<file path="src/rtl/mpeg2_quant_pkg.sv">
// Shared definitions for the quantiser matrix upload path: command codes,
// one-hot sequencer states and matrix geometry.
package mpeg2_quant_pkg;

    localparam logic [1:0] QCMD_RESET     = 2'b00;
    localparam logic [1:0] QCMD_INTRA     = 2'b01;
    localparam logic [1:0] QCMD_NON_INTRA = 2'b10;

    localparam logic [5:0] QM_LAST_ADDR = 6'h3f;

    typedef enum logic [4:0] {
        QST_IDLE  = 5'b00001,
        QST_RESET = 5'b00010,
        QST_LOAD  = 5'b00100,
        QST_DONE  = 5'b01000,
        QST_ABORT = 5'b10000
    } qm_state_t;

endpackage

</file>
<file path="src/rtl/quant_matrix_loader.sv">
// Uploads 64 zigzag bytes into the intra or non-intra quantiser matrix, or reverts both to defaults.
// Latency: write strobe one cycle after each byte handshake; done one cycle after the last write.
// Backpressure: byte_ready only in LOAD, cmd_ready only in IDLE; clk_en low freezes everything.
module quant_matrix_loader
    import mpeg2_quant_pkg::*;
(
    input  logic       clk,
    input  logic       rst,
    input  logic       clk_en,
    input  logic       cmd_valid,
    input  logic [1:0] cmd_sel,
    output logic       cmd_ready,
    input  logic       byte_valid,
    input  logic [7:0] byte_dta,
    output logic       byte_ready,
    input  logic       abort,
    output logic [5:0] quant_wr_addr,
    output logic [7:0] quant_wr_dta,
    output logic       quant_wr_clk_en,
    output logic       intra_wr_en,
    output logic       non_intra_wr_en,
    output logic       intra_rst_values,
    output logic       non_intra_rst_values,
    output logic       busy,
    output logic       done,
    output logic       zero_err
);

    qm_state_t  state;
    logic [5:0] cnt;
    logic       tgt_intra;
    logic       wr_q;
    logic       intra_wr_q;
    logic       non_intra_wr_q;
    logic       intra_rst_q;
    logic       non_intra_rst_q;
    logic       done_q;

    assign cmd_ready  = (state == QST_IDLE);
    assign byte_ready = (state == QST_LOAD);
    assign busy       = (state != QST_IDLE);

    // Pulse registers hold across a freeze; gating with clk_en hides them until the
    // enabled cycle, so the matrix blocks capture each strobe exactly once.
    assign quant_wr_clk_en      = wr_q & clk_en;
    assign intra_wr_en          = intra_wr_q & clk_en;
    assign non_intra_wr_en      = non_intra_wr_q & clk_en;
    assign intra_rst_values     = intra_rst_q & clk_en;
    assign non_intra_rst_values = non_intra_rst_q & clk_en;
    assign done                 = done_q & clk_en;

    always_ff @(posedge clk or negedge rst) begin
        if (!rst) begin
            state           <= QST_IDLE;
            cnt             <= 6'd0;
            tgt_intra       <= 1'b0;
            wr_q            <= 1'b0;
            intra_wr_q      <= 1'b0;
            non_intra_wr_q  <= 1'b0;
            intra_rst_q     <= 1'b0;
            non_intra_rst_q <= 1'b0;
            done_q          <= 1'b0;
            quant_wr_addr   <= 6'd0;
            quant_wr_dta    <= 8'd0;
            zero_err        <= 1'b0;
        end else if (clk_en) begin
            wr_q            <= 1'b0;
            intra_wr_q      <= 1'b0;
            non_intra_wr_q  <= 1'b0;
            intra_rst_q     <= 1'b0;
            non_intra_rst_q <= 1'b0;
            done_q          <= 1'b0;
            unique case (state)
                QST_IDLE: begin
                    if (cmd_valid) begin
                        case (cmd_sel)
                            QCMD_RESET: begin
                                state           <= QST_RESET;
                                wr_q            <= 1'b1;
                                intra_rst_q     <= 1'b1;
                                non_intra_rst_q <= 1'b1;
                                zero_err        <= 1'b0;
                            end
                            QCMD_INTRA, QCMD_NON_INTRA: begin
                                state     <= QST_LOAD;
                                tgt_intra <= (cmd_sel == QCMD_INTRA);
                                cnt       <= 6'd0;
                                zero_err  <= 1'b0;
                            end
                            default: state <= QST_DONE;
                        endcase
                    end
                end
                QST_RESET: state <= QST_DONE;
                QST_LOAD: begin
                    // Abort beats a simultaneous byte: it is consumed but never written.
                    if (abort) begin
                        state           <= QST_ABORT;
                        wr_q            <= 1'b1;
                        intra_rst_q     <= tgt_intra;
                        non_intra_rst_q <= !tgt_intra;
                    end else if (byte_valid) begin
                        wr_q           <= 1'b1;
                        intra_wr_q     <= tgt_intra;
                        non_intra_wr_q <= !tgt_intra;
                        quant_wr_addr  <= cnt;
                        quant_wr_dta   <= byte_dta;
                        cnt            <= cnt + 6'd1;
                        if (byte_dta == 8'd0) begin
                            zero_err <= 1'b1;
                        end
                        if (cnt == QM_LAST_ADDR) begin
                            state <= QST_DONE;
                        end
                    end
                end
                QST_DONE: begin
                    done_q <= 1'b1;
                    state  <= QST_IDLE;
                end
                QST_ABORT: state <= QST_IDLE;
                default:   state <= QST_IDLE;
            endcase
        end
    end

endmodule
</file>
<file path="config.mk">
export PLATFORM = ihp-sg13g2
export DESIGN_NAME = quant_matrix_loader
export DESIGN_NICKNAME = d
export VERILOG_FILES = /design/src/rtl/mpeg2_quant_pkg.sv /design/src/rtl/quant_matrix_loader.sv
export SDC_FILE = /design/constraint.sdc
export NUM_CORES = 1
export LEC_CHECK = 0
export BUFFER_PORTS_ARGS = -buffer_cell sg13g2_buf_2
export CAP_MARGIN = 15
export CORE_UTILIZATION = 55
export CTS_BUF_LIST = sg13g2_buf_4 sg13g2_buf_8
export CTS_CLUSTER_SIZE = 4
export DETAILED_ROUTE_END_ITERATION = 12
export GPL_TIMING_DRIVEN = 0
export PLACE_DENSITY = 0.9
export SLEW_MARGIN = 20
export SYNTH_ARGS = -nofsm -noshare
export SYNTH_HDL_FRONTEND = slang
export SYNTH_SLANG_ARGS = --single-unit
</file>
<file path="constraint.sdc">
create_clock -name clk -period 1.5 [get_ports clk]
set_input_delay 0.3 -clock clk [delete_from_list [all_inputs] [get_ports clk]]
set_output_delay 0.3 -clock clk [all_outputs]
set_load 0.005 [all_outputs]
</file>
== Yosys cells after proc, flatten, opt, wreduce, memory -nomap -nowiden ==
Index checks and enable logic that the tools add are counted.
Operators by class
  $add $sub $neg: 1
  eq/ne operators: 16
  mux-type cells: 33
  bitwise gates (word level): 7
  reductions and logical operators: 11
Operators by type and width (number)
  $mux 6: 4
  $mux 5: 4
  $mux 1: 18
  $pmux 5 s3: 1
  $pmux 6 s2: 1
  $reduce_and 4->1: 3
  $logic_not 8->1: 1
  $ne 2x2->1 const B: 4
  $pmux 1 s2: 4
  $pmux 4 s2: 1
  $reduce_and 7->1: 1
  $add 6x1->6 const B: 1
  $and 1x1->1: 6
  $eq 6x6->1 const B: 1
  $reduce_and 6->1: 1
  $eq 5x1->1 const B: 1
  $eq 5x2->1 const B: 1
  $eq 5x3->1 const B: 1
  $eq 5x4->1 const B: 1
  $ne 5x1->1 const B: 1
  $ne 2x1->1 const B: 2
  $ne 3x1->1 const B: 1
  $ne 3x2->1 const B: 1
  $reduce_or 3->1: 1
  other kinds (7): 7
Word-level totals
  register bits after elaboration: 33
  output and inout port bits: 24

== Logic depth before layout (Yosys ltp) ==
Gate-level depths: netlist (run 1).
  depth after elaboration: 5
  depth in mapped cells: 7
  depth with buffers taken out: 6

== Least setup slack after synthesis (run 1) ==
No wires, ideal clock.
  path type: register to register
  from: register state[1]
  to: register quant_wr_addr[3]
  arrival: 0.977 ns
  required time: 1.378 ns
  path slack: 0.401 ns
  stages on the path, launching flop included: 7
  period minus slack after synthesis: 1.099 ns
  path through: dfrbpq_1 or2_2 nor4_2 and3_1 buf_8 buf_16 mux2_1
Between the ends
  longest elaborated chain between the ends: 2
Ends and longest elaborated chain
  start, declared: RTL line quant_matrix_loader.sv:29  | qm_state_t state;
  start signal, assigned: RTL line quant_matrix_loader.sv:54  | state <= QST_IDLE;
  start signal, assigned: RTL line quant_matrix_loader.sv:78  | state <= QST_RESET;
  start signal, assigned: RTL line quant_matrix_loader.sv:85  | state <= QST_LOAD;
  $eq 5x3->1: RTL line quant_matrix_loader.sv:73  | unique case (state)
  $reduce_and 4->1 (no source line)
  end signal, assigned: RTL line quant_matrix_loader.sv:106  | quant_wr_addr <= cnt;
  end, declared: RTL line quant_matrix_loader.sv:17  | output logic [5:0] quant_wr_addr,
No other way between the ends.
A chain may end at the register's enable or synchronous reset.

== Final worst setup path (run 1) ==
  from: register state[1]
  to: register quant_wr_dta[4]
Between the ends
  longest elaborated chain between the ends: 2
Ends and longest elaborated chain
  $eq 5x3->1: RTL line quant_matrix_loader.sv:73
  $reduce_and 4->1 (no source line)
  end signal, assigned: RTL line quant_matrix_loader.sv:107  | quant_wr_dta <= byte_dta;
  end, declared: RTL line quant_matrix_loader.sv:18  | output logic [7:0] quant_wr_dta,
No other way between the ends.

==> results.md, run 1 <==
- Status: finished clean
- Share of the synthesized area in the top cell type: 0.529
- Worst Hold Class: in2reg
- First drt pass iteration count: 4
- Diodes inserted: 0
- Postcts setup bufs: 0
- Setup Viol. Count Final: 0
- CP Max Fanout: 8
- Area Growth Syn to Fin: 19.8%
- Worst path arrival time: 1.53 ns
- Max-fanout violation count: 0
- Chip height: 110 um
- Startpoint types: flop
- Post-synthesis register bit count: 33
- Routability cong.: roughly 0.54
- Placed cells: between 200 and 250
- Post-synth top area cell: dfrbpq_1
- Worst Slack Setup Final: roughly 0.070 ns
- Clock buffer depth: 2
- CTS tree: done
- RSZ-0062 raised after global routing: false
- Share of layout cells above drive strength 1: 0.266
- Vias in the first global route: between 1000 and 1500
- # fillers: 240
- Avg Cell Area, Syn: about 19 um^2
- Pre-CTS setup slack: -0.0346 ns
- Leading cell type in the layout, fill and taps excluded: buf_2
- Final WL: between 5000 and 6000 um
- Final worst path period share: 0.954
- Clock Pin Slew Worst Setup and Hold Paths: approximately 0.040 ns
- Routed vias: around 1400
- Non-filler cells, final: approximately 230
- Nets: 240
- Post-Synthesis Cells: 163
- Slew Limit Fails: 0
- # port buffers: 39
- Worst R2R Start: state[1]$_DFFE_PN0P_
- Slew headroom: 0.887
- Pwr dens: 754 nW/um^2
- Slew @ Worst Pin: 0.283 ns
- Tap Count: 0
- Initial Util: 0.576
- Leakage: ~130 nW
- Final hold violation count: 0
- Synthesized area: a little over 3000 um^2
- Setup TNS: 0 ns
- Detailed placement HPWL: 4520 um
- Routed length per instance: 25.1 um
- Core Region: around 5300 um^2
- Top FF cell, synth: dfrbpq_1
- Most frequent cells in the layout: 41 x buf_2, 33 x dfrbpq_1, 25 x inv_1
- Max-Cap Viols: 0
- Worst setup path startpoint: state[1]$_DFFE_PN0P_
- Drt initial violations: 67
- Seq/Total Area, Yosys: 0.529
- Fmax: 0.699 GHz
- Clock Latency Late Sink: 0.22 ns
- Syn Nets: 179
- CTS sink count: 33
- Total CTS buffers: 9
- DIE AREA: 12000 um^2
- Initial antenna violation count: 0
- Setup Crit Path Kind: reg2reg
- Top cells by area, synth: dfrbpq_1 53%, mux2_1 10%, inv_1 3.2%
- CP endpoint kind: flop
- YS warnings: 1
- Routed Antenna Nets: 0
- Post-route DRC: 0
- DR vias/cell: between 6 and 7
- Die width: ~110 um
- CP required: 1.60 ns
- Row count: 19
- IO Pins: 40
- Hold Crit Start: cmd_sel[0]
- First-pass GRT wire length: between 9000 and 10000 um
- CTS Root Cell: buf_4
- Total GRT Usage: 0.0694
- Post-synth cell types: 32
- Area after DPL: ~3500 um^2
- Clock Skew: between 0.007 and 0.008 ns
- Htree depth: 3
- Hold Buf Count CTS: 0
- Fin area: roughly 3700 um^2
- Peak supply drop: around 3.1 mV
- Grt ovf: 0
- Final Critical Period: about 1.4 ns
- Largest net degree at the start of global routing: 9
cells by family (layout without fill, tap and decap cells):
logic type | Yosys count | after routing | share of synthesized area
compound gates | 30 | 30 | 0.103
simple gates | 58 | 58 | 0.182
mux | 17 | 17 | 0.101
xor+xnor | 2 | 2 | 0.00950
buf+inv | 23 | 89 | 0.0754
flops | 33 | 33 | 0.529
per-stage QoR:
step	hold WS, ns	utilization	power [mW]
after floorplan	0.271	-	2.03
after global placement	0.273	0.642	2.28
after detailed placement	0.292	0.657	2.32
after CTS	0.267	0.689	2.77
after global routing	0.270	0.690	2.88
final	0.267	0.690	2.76
metal layers:
metal   track usage  up-vias  wire [um]
Metal1            -      720          -
Metal2        0.194      592       3130
Metal3       0.0936       71       2270
Metal4      0.00525        2        338
Metal5            0        -         16
cell usage after synthesis, types with 2 or more instances:
cell type / number
dfrbpq_1: 33
buf_16: 2
nor3_1: 6
nand3_1: 8
nand4_1: 3
nor2_1: 12
a21o_1: 5
a21oi_1: 7
nand2b_2: 2
a22oi_1: 8
mux2_1: 17
a221oi_1: 2
o21ai_1: 8
nand2_1: 7
and2_1: 8
or3_2: 2
inv_1: 18
final timing paths:
check | end | slack (ns) | cells past startpoint
setup / recovery | quant_wr_dta[4]$_DFFE_PN0P_ | 0.07 | 7
hold / removal | tgt_intra$_DFFE_PN0P_ | 0.27 | 3
setup reg to reg | quant_wr_dta[4]$_DFFE_PN0P_ | 0.07 | 7
hold reg to reg | done_q$_DFFE_PN0P_ | 0.30 | 2
max in group asynchronous | done_q$_DFFE_PN0P_ | 0.62 | 4
min in group asynchronous | quant_wr_dta[1]$_DFFE_PN0P_ | 0.51 | 3
sequential cells by signal, indices dropped and copies added (netlist names):
| name | count |
|---|---|
| cnt | 6 |
| done_q | 1 |
| intra_rst_q | 1 |
| intra_wr_q | 1 |
| non_intra_rst_q | 1 |
| non_intra_wr_q | 1 |
| quant_wr_addr | 6 |
| quant_wr_dta | 8 |
| state | 5 |
| tgt_intra | 1 |
| wr_q | 1 |
| zero_err | 1 |
worst max-delay path: stages (launching register included):
cell and delay [ns]:
dfrbpq_1 0.23, or2_2 0.18, nor4_2 0.20, and3_1 0.19, buf_8 0.10, buf_16 0.07
buf_2 0.14, mux2_1 0.19
timing repair:
action,in CTS,in global routing
resized for setup,1,1
setup endpoints to repair,7,5
gates cloned,0,0
pin swaps,0,0
power by group:
| part | internal (mW) | total (mW) | switching [mW] |
|---|---|---|---|
| Sequential | 1.52 | 1.64 | 0.124 |
| Combinational | 0.343 | 0.670 | 0.327 |
| Clock | 0.234 | 0.451 | 0.217 |
area by class of cell:
class                           instances  area, um^2  area share
Sequential cell                        33        1620       0.442
Multi-Input combinational cell        107        1210       0.330
Buffer                                  4         122      0.0332
Clock buffer                            9         131      0.0357
Inverter                               19         109      0.0297
Clock inverter                          7        38.1      0.0104
Timing Repair Buffer                   50         437       0.119
Note: power is estimated with default switching activity, not from simulation.
==> run 2: changes to the inputs <==
Settings changed: MAX_ROUTING_LAYER from default to Metal4.
==> run 2 against run 1 <==
Compared with the run above: sequential power barely moved; critical path type unchanged; sequential share of layout area did not move; routed wire length fell by 0.49%; first-iteration DRC count rose by 3.0%; largest cell class unchanged; setup slack got worse by 0.0097 ns; largest power group unchanged; final area did not move; global-route usage rose by 2.8 points; via count fell by 1.4%; critical endpoint unchanged.
==> results.md, run 2 (synthesized netlist as in run 1, its figures left out) <==
- Worst Hold Path EP: tgt_intra$_DFFE_PN0P_ (unchanged)
- Core Region: 5310 um^2 (unchanged)
- Most frequent cells in the layout: 41 x buf_2, 33 x dfrbpq_1, 25 x inv_1 (unchanged)
- Metal2 wire length: 3170 um (was 3130 um)
- First drt pass iteration count: 4 (unchanged)
- Final Critical Period: 1.44 ns (was 1.43 ns)
- Worst setup path startpoint: state[1]$_DFFE_PN0P_ (unchanged)
- Diodes inserted: 0 (unchanged)
- Fmax: 0.694 GHz (was 0.699 GHz)
- Detailed placement HPWL: 4520 um (unchanged)
- Chip height: 110 um (unchanged)
- Hold Crit Start: cmd_sel[0] (unchanged)
- Worst Hold Class: in2reg (unchanged)
- Routed length per instance: 25.0 um (was 25.1 um)
- Setup Viol. Count Final: 0 (unchanged)
- Largest regs: quant_wr_dta: 8 flops, cnt: 6 flops, quant_wr_addr: 6 flops (unchanged)
- Worst path arrival time: 1.54 ns (was 1.53 ns)
- Clock Pin Slew Worst Setup and Hold Paths: 0.05 ns (was 0.04 ns)
- Leading cell type in the layout, fill and taps excluded: buf_2 (unchanged)
- Total CTS buffers: 9 (unchanged)
- Max-fanout violation count: 0 (unchanged)
- Setup Crit Path Kind: reg2reg (unchanged)
- Initial antenna violation count: 0 (unchanged)
- Crit path cell chain: or2_2 > nor4_2 > and3_1 > buf_8 > buf_16 > buf_2 > mux2_1 (unchanged)
- Clock Skew: 0.00853 ns (was 0.00763 ns)
- CTS Root Cell: buf_4 (unchanged)
- Vias in the first global route: 1394 (was 1381)
- Initial Util: 0.576 (unchanged)
- Final worst path period share: 0.960 (was 0.954)
- Multi-input logic area: 1210 um^2 (unchanged)
- CP Max Fanout: 8 (unchanged)
- Die width: 110 um (unchanged)
- Worst Slack Setup Final: 0.0599 ns (was 0.0696 ns)
- Non-filler cells, final: 229 (unchanged)
- Reg2Reg Depth: 7 (unchanged)
- CTS tree: done (unchanged)
- Nets: 240 (unchanged)
- CTS sink count: 33 (unchanged)
- Tap Count: 0 (unchanged)
- R2r endpoint: quant_wr_dta[4]$_DFFE_PN0P_ (unchanged)
- CP endpoint kind: flop (unchanged)
- Largest net degree at the start of global routing: 9 (unchanged)
- Drt initial violations: 69 (was 67)
- Slew Limit Fails: 0 (unchanged)
- Critical path buffers and inverters: 3 (unchanged)
- Routed vias: 1365 (was 1385)
- Post-route DRC: 0 (unchanged)
- Share of layout cells above drive strength 1: 0.266 (unchanged)
- Pwr dens: 754 nW/um^2 (about the same)
- Hold Path Cell Cnt: 3 (unchanged)
- CP peak stage delay: 0.23 ns (about the same)
- WL Metal3: 2300 um (was 2270 um)
- Slew @ Worst Pin: 0.277 ns (was 0.283 ns)
- Total GRT Usage: 0.0971 (was 0.0694)
- Slowest CP cell: dfrbpq_1 (unchanged)
- Final WL: 5730 um (was 5750 um)
- CP top delay family: simple AND/OR/NAND/NOR gates (unchanged)
- Max-Cap Viols: 0 (unchanged)
- Worst R2R Start: state[1]$_DFFE_PN0P_ (unchanged)
- Biggest register: quant_wr_dta (unchanged)
- Reg-to-reg slack, setup: 0.06 ns (was 0.07 ns)
- Leakage: 128 nW (unchanged)
- Clock buffer depth: 2 (unchanged)
- Max FFs per register: 8 (unchanged)
- Grt ovf: 0 (unchanged)
- Metal4 wire len: 259 um (was 338 um)
- First-pass GRT wire length: 9140 um (was 9170 um)
- Row count: 19 (unchanged)
- FF+latch area: 1620 um^2 (unchanged)
- RSZ-0062 raised after global routing: false (unchanged)
- Area Growth Syn to Fin: 19.8% (unchanged)
- Final hold violation count: 0 (unchanged)
- DIE AREA: 12000 um^2 (unchanged)
- # port buffers: 39 (unchanged)
- Placed cells: 213 (unchanged)
- # fillers: 240 (unchanged)
- Startpoint types: flop (unchanged)
- Peak supply drop: 3.07 mV (about the same)
- Pre-CTS setup slack: -0.0346 ns (unchanged)
- Htree depth: 3 (unchanged)
- IO Pins: 40 (unchanged)
- Slew headroom: 0.889 (was 0.887)
- DR vias/cell: 5.96 (was 6.05)
- CP required: 1.60 ns (about the same)
- Routed Antenna Nets: 0 (unchanged)
- Clock Latency Late Sink: 0.22 ns (about the same)
- Status: finished clean (unchanged)
- Routability cong.: 0.678 (was 0.542)
==> run 2: cell counts in the layout (fill, tap and decap cells not counted) <==
Identical to the previous run, type by type.
==> run 2: through the flow <==
step	instance area, um^2	hold slack [ns]	power (mW)	utilization	setup TNS (ns)
final	3660	0.266	2.76	0.690	0
after global routing	3660	0.270	2.88	0.690	0
after CTS	3660	0.267	2.77	0.689	0
after detailed placement	3490	0.292	2.32	0.657	-0.228
after global placement	3410	0.273	2.28	0.642	0
after floorplan	3060	0.271	2.03	-	0
==> run 2: worst max path at each step <==
stage                                         to  cells past startpoint
finish               quant_wr_dta[4]$_DFFE_PN0P_                      7
CTS                  quant_wr_dta[0]$_DFFE_PN0P_                      7
detailed placement   quant_wr_dta[5]$_DFFE_PN0P_                      7
global placement              cnt[0]$_DFFE_PN0P_                      6
global route        quant_wr_addr[3]$_DFFE_PN0P_                      7
floorplan           quant_wr_addr[3]$_DFFE_PN0P_                      6
==> run 2: tightest hold or removal path: stages <==
cell     delay, ns
buf_2         0.08
a21oi_1       0.05
a21oi_1       0.03
==> run 2: where the power goes <==
group / total, mW / internal [mW] / switching, mW
combinational: 0.669 / 0.343 / 0.326
clock: 0.453 / 0.234 / 0.219
sequential: 1.64 / 1.52 / 0.123
==> run 2: area by class of cell <==
type / instances / share of cell area
clock inverters: 7 / 0.0104
multi-input cells: 107 / 0.330
plain buffers: 4 / 0.0332
clock buffers: 9 / 0.0357
repair buffers: 50 / 0.119
flip-flops and latches: 33 / 0.442
inverters: 19 / 0.0297
==> run 2: timing repair <==
item                                   in CTS  in global routing
hold buffers                                0                  0
setup endpoints to repair                   7                  5
endpoints found under the hold margin       0                  0
setup buffers                               0                  0
resized for setup                           1                  1
==> run 2: routing by layer <==
layer | up-vias | share of wire | track usage
Metal1 | 722 | - | -
Metal2 | 595 | 0.55 | 0.191
Metal3 | 48 | 0.40 | 0.0945
Metal4 | 0 | 0.045 | 0.00646
Metal5 | - | 0 | -
==> run 3: changes to the inputs <==
Settings changed: ABC_CLOCK_PERIOD_IN_PS from default to 1500, CORE_UTILIZATION 55 to 56, PLACE_DENSITY 0.9 to 0.91.
==> run 3 against run 2 <==
Compared with the run above: hold slack better by 0.011 ns; combinational power is 0.6% higher; routed wire length up 4.5%; register-to-register slack improved by 0.05 ns; global-route usage up 0.59 points; largest power group unchanged.
==> results.md, run 3 (synthesized netlist as in run 1, its figures left out) <==
- Status: finished clean (unchanged)
- Detailed placement HPWL: 4570 um (was 4520 um)
- Leading cell type in the layout, fill and taps excluded: buf_2 (unchanged)
- First-pass GRT wire length: 9630 um (was 9140 um)
- Startpoint types: flop (unchanged)
- Fmax: 0.719 GHz (was 0.694 GHz)
- Area after DPL: 3490 um^2 (unchanged)
- Peak supply drop: 7.30 mV (was 3.07 mV)
- Slew Limit Fails: 0 (unchanged)
- Clock Pin Slew Worst Setup and Hold Paths: 0.04 ns (was 0.05 ns)
- Clock Skew: 0.00552 ns (was 0.00853 ns)
- Final worst path period share: 0.927 (was 0.960)
- Tap Count: 0 (unchanged)
- Fin area: 3660 um^2 (unchanged)
- CTS sink count: 33 (unchanged)
- Clock Latency Late Sink: 0.22 ns (about the same)
- Final hold violation count: 0 (unchanged)
- Chip height: 109 um (was 110 um)
- CP required: 1.60 ns (about the same)
- DIE AREA: 11900 um^2 (was 12000 um^2)
- Largest regs: quant_wr_dta: 8 flops, cnt: 6 flops, quant_wr_addr: 6 flops (unchanged)
- Total CTS buffers: 9 (unchanged)
- DR vias/cell: 6.07 (was 5.96)
- Most frequent cells in the layout: 41 x buf_2, 33 x dfrbpq_1, 25 x inv_1 (unchanged)
- Post-route DRC: 0 (unchanged)
- Biggest register: quant_wr_dta (unchanged)
- Die width: 109 um (was 110 um)
- Multi-input logic area: 1210 um^2 (unchanged)
- Tot Pwr: 2.76 mW (about the same)
- CP endpoint kind: flop (unchanged)
- Final WL: 5980 um (was 5730 um)
- RSZ-0062 raised after global routing: false (unchanged)
- Initial antenna violation count: 0 (unchanged)
- Metal4 wire len: 181 um (was 259 um)
- Slew @ Worst Pin: 0.288 ns (was 0.277 ns)
- Post-layout util: 0.694 (was 0.690)
- Initial Util: 0.579 (was 0.576)
- Largest net degree at the start of global routing: 9 (unchanged)
- Setup TNS: 0 ns (unchanged)
- First drt pass iteration count: 4 (unchanged)
- Routed vias: 1391 (was 1365)
- Pwr dens: 755 nW/um^2 (was 754 nW/um^2)
- CTS tree: done (unchanged)
- WL Metal3: 2390 um (was 2300 um)
- Max-Cap Viols: 0 (unchanged)
- Worst Hold Class: in2reg (unchanged)
- Leakage: 125 nW (was 128 nW)
- Clock buffer depth: 2 (unchanged)
- Core Region: 5270 um^2 (was 5310 um^2)
- Drt initial violations: 115 (was 69)
- Area Growth Syn to Fin: 19.8% (unchanged)
- Routability cong.: 0.638 (was 0.678)
- CTS Root Cell: buf_4 (unchanged)
- Max-fanout violation count: 0 (unchanged)
- Diodes inserted: 0 (unchanged)
- # port buffers: 39 (unchanged)
- Slew headroom: 0.885 (was 0.889)
- Max FFs per register: 8 (unchanged)
- Pre-CTS setup slack: -0.0209 ns (was -0.0346 ns)
- FF+latch area: 1620 um^2 (unchanged)
- Share of layout cells above drive strength 1: 0.266 (unchanged)
- Setup Crit Path Kind: reg2reg (unchanged)
- Grt ovf: 0 (unchanged)
- Total GRT Usage: 0.103 (was 0.0971)
- Postcts setup bufs: 0 (unchanged)
- # fillers: 243 (was 240)
- Htree depth: 3 (unchanged)
- Worst path arrival time: 1.49 ns (was 1.54 ns)
- Row count: 19 (unchanged)
- CP Max Fanout: 8 (unchanged)
- Vias in the first global route: 1455 (was 1394)
- IO Pins: 40 (unchanged)
- Final Critical Period: 1.39 ns (was 1.44 ns)
- Routed Antenna Nets: 0 (unchanged)
- Worst Slack Setup Final: 0.109 ns (was 0.0599 ns)
- Setup Viol. Count Final: 0 (unchanged)
- Metal2 wire length: 3410 um (was 3170 um)
- Nets: 240 (unchanged)
- Routed length per instance: 26.1 um (was 25.0 um)
==> run 3: cell counts in the layout (fill, tap and decap cells not counted) <==
Identical to the previous run, type by type.
==> run 3: stage by stage <==
stage               cells  hold WS, ns
detailed placement    213        0.286
CTS                   229        0.271
global placement      202        0.273
floorplan             163        0.271
finish                229        0.278
global route          229        0.265
==> run 3: where the power goes <==
group | switching [mW] | internal [mW] | total (mW)
clock | 0.218 | 0.233 | 0.452
combinational | 0.330 | 0.343 | 0.673
sequential | 0.123 | 1.52 | 1.64
==> run 3: layer usage <==
metal,share of wire,track usage
Metal4,0.030,0.00202
Metal5,0,-
Metal3,0.40,0.103
Metal2,0.57,0.204
==> run 3: critical path: stages (launching register included) <==
cell and delay [ns]:
dfrbpq_1 0.23, or2_2 0.18, nor4_2 0.17, and3_1 0.19
buf_8 0.09, buf_16 0.07, buf_2 0.15, mux2_1 0.20
==> run 3: path summary, 6_finish.rpt <==
check                      cells past startpoint            startpoint                     endpoint  slack, ns
setup / recovery                               7  state[1]$_DFFE_PN0P_  quant_wr_dta[5]$_DFFE_PN0P_       0.11
hold / removal                                 3            cmd_sel[0]        tgt_intra$_DFFE_PN0P_       0.28
setup reg to reg                               7  state[1]$_DFFE_PN0P_  quant_wr_dta[5]$_DFFE_PN0P_       0.11
hold reg to reg                                2    done_q$_DFFE_PN0P_           done_q$_DFFE_PN0P_       0.30
max in group asynchronous                      3                   rst           done_q$_DFFE_PN0P_       0.79
min in group asynchronous                      3                   rst  quant_wr_dta[2]$_DFFE_PN0P_       0.55
==> run 3: cell type report <==
cell class / count / share of cell area
Timing Repair Buffer: 50 / 0.119
Multi-Input combinational cell: 107 / 0.330
Inverter: 19 / 0.0297
Sequential cell: 33 / 0.442
Clock buffer: 9 / 0.0357
Buffer: 4 / 0.0332
Clock inverter: 7 / 0.0104
==> run 3: what timing repair did <==
action,CTS,global route
resized for setup,1,1
endpoints found under the setup margin,1,9
pin swaps,0,1
hold buffers,0,0
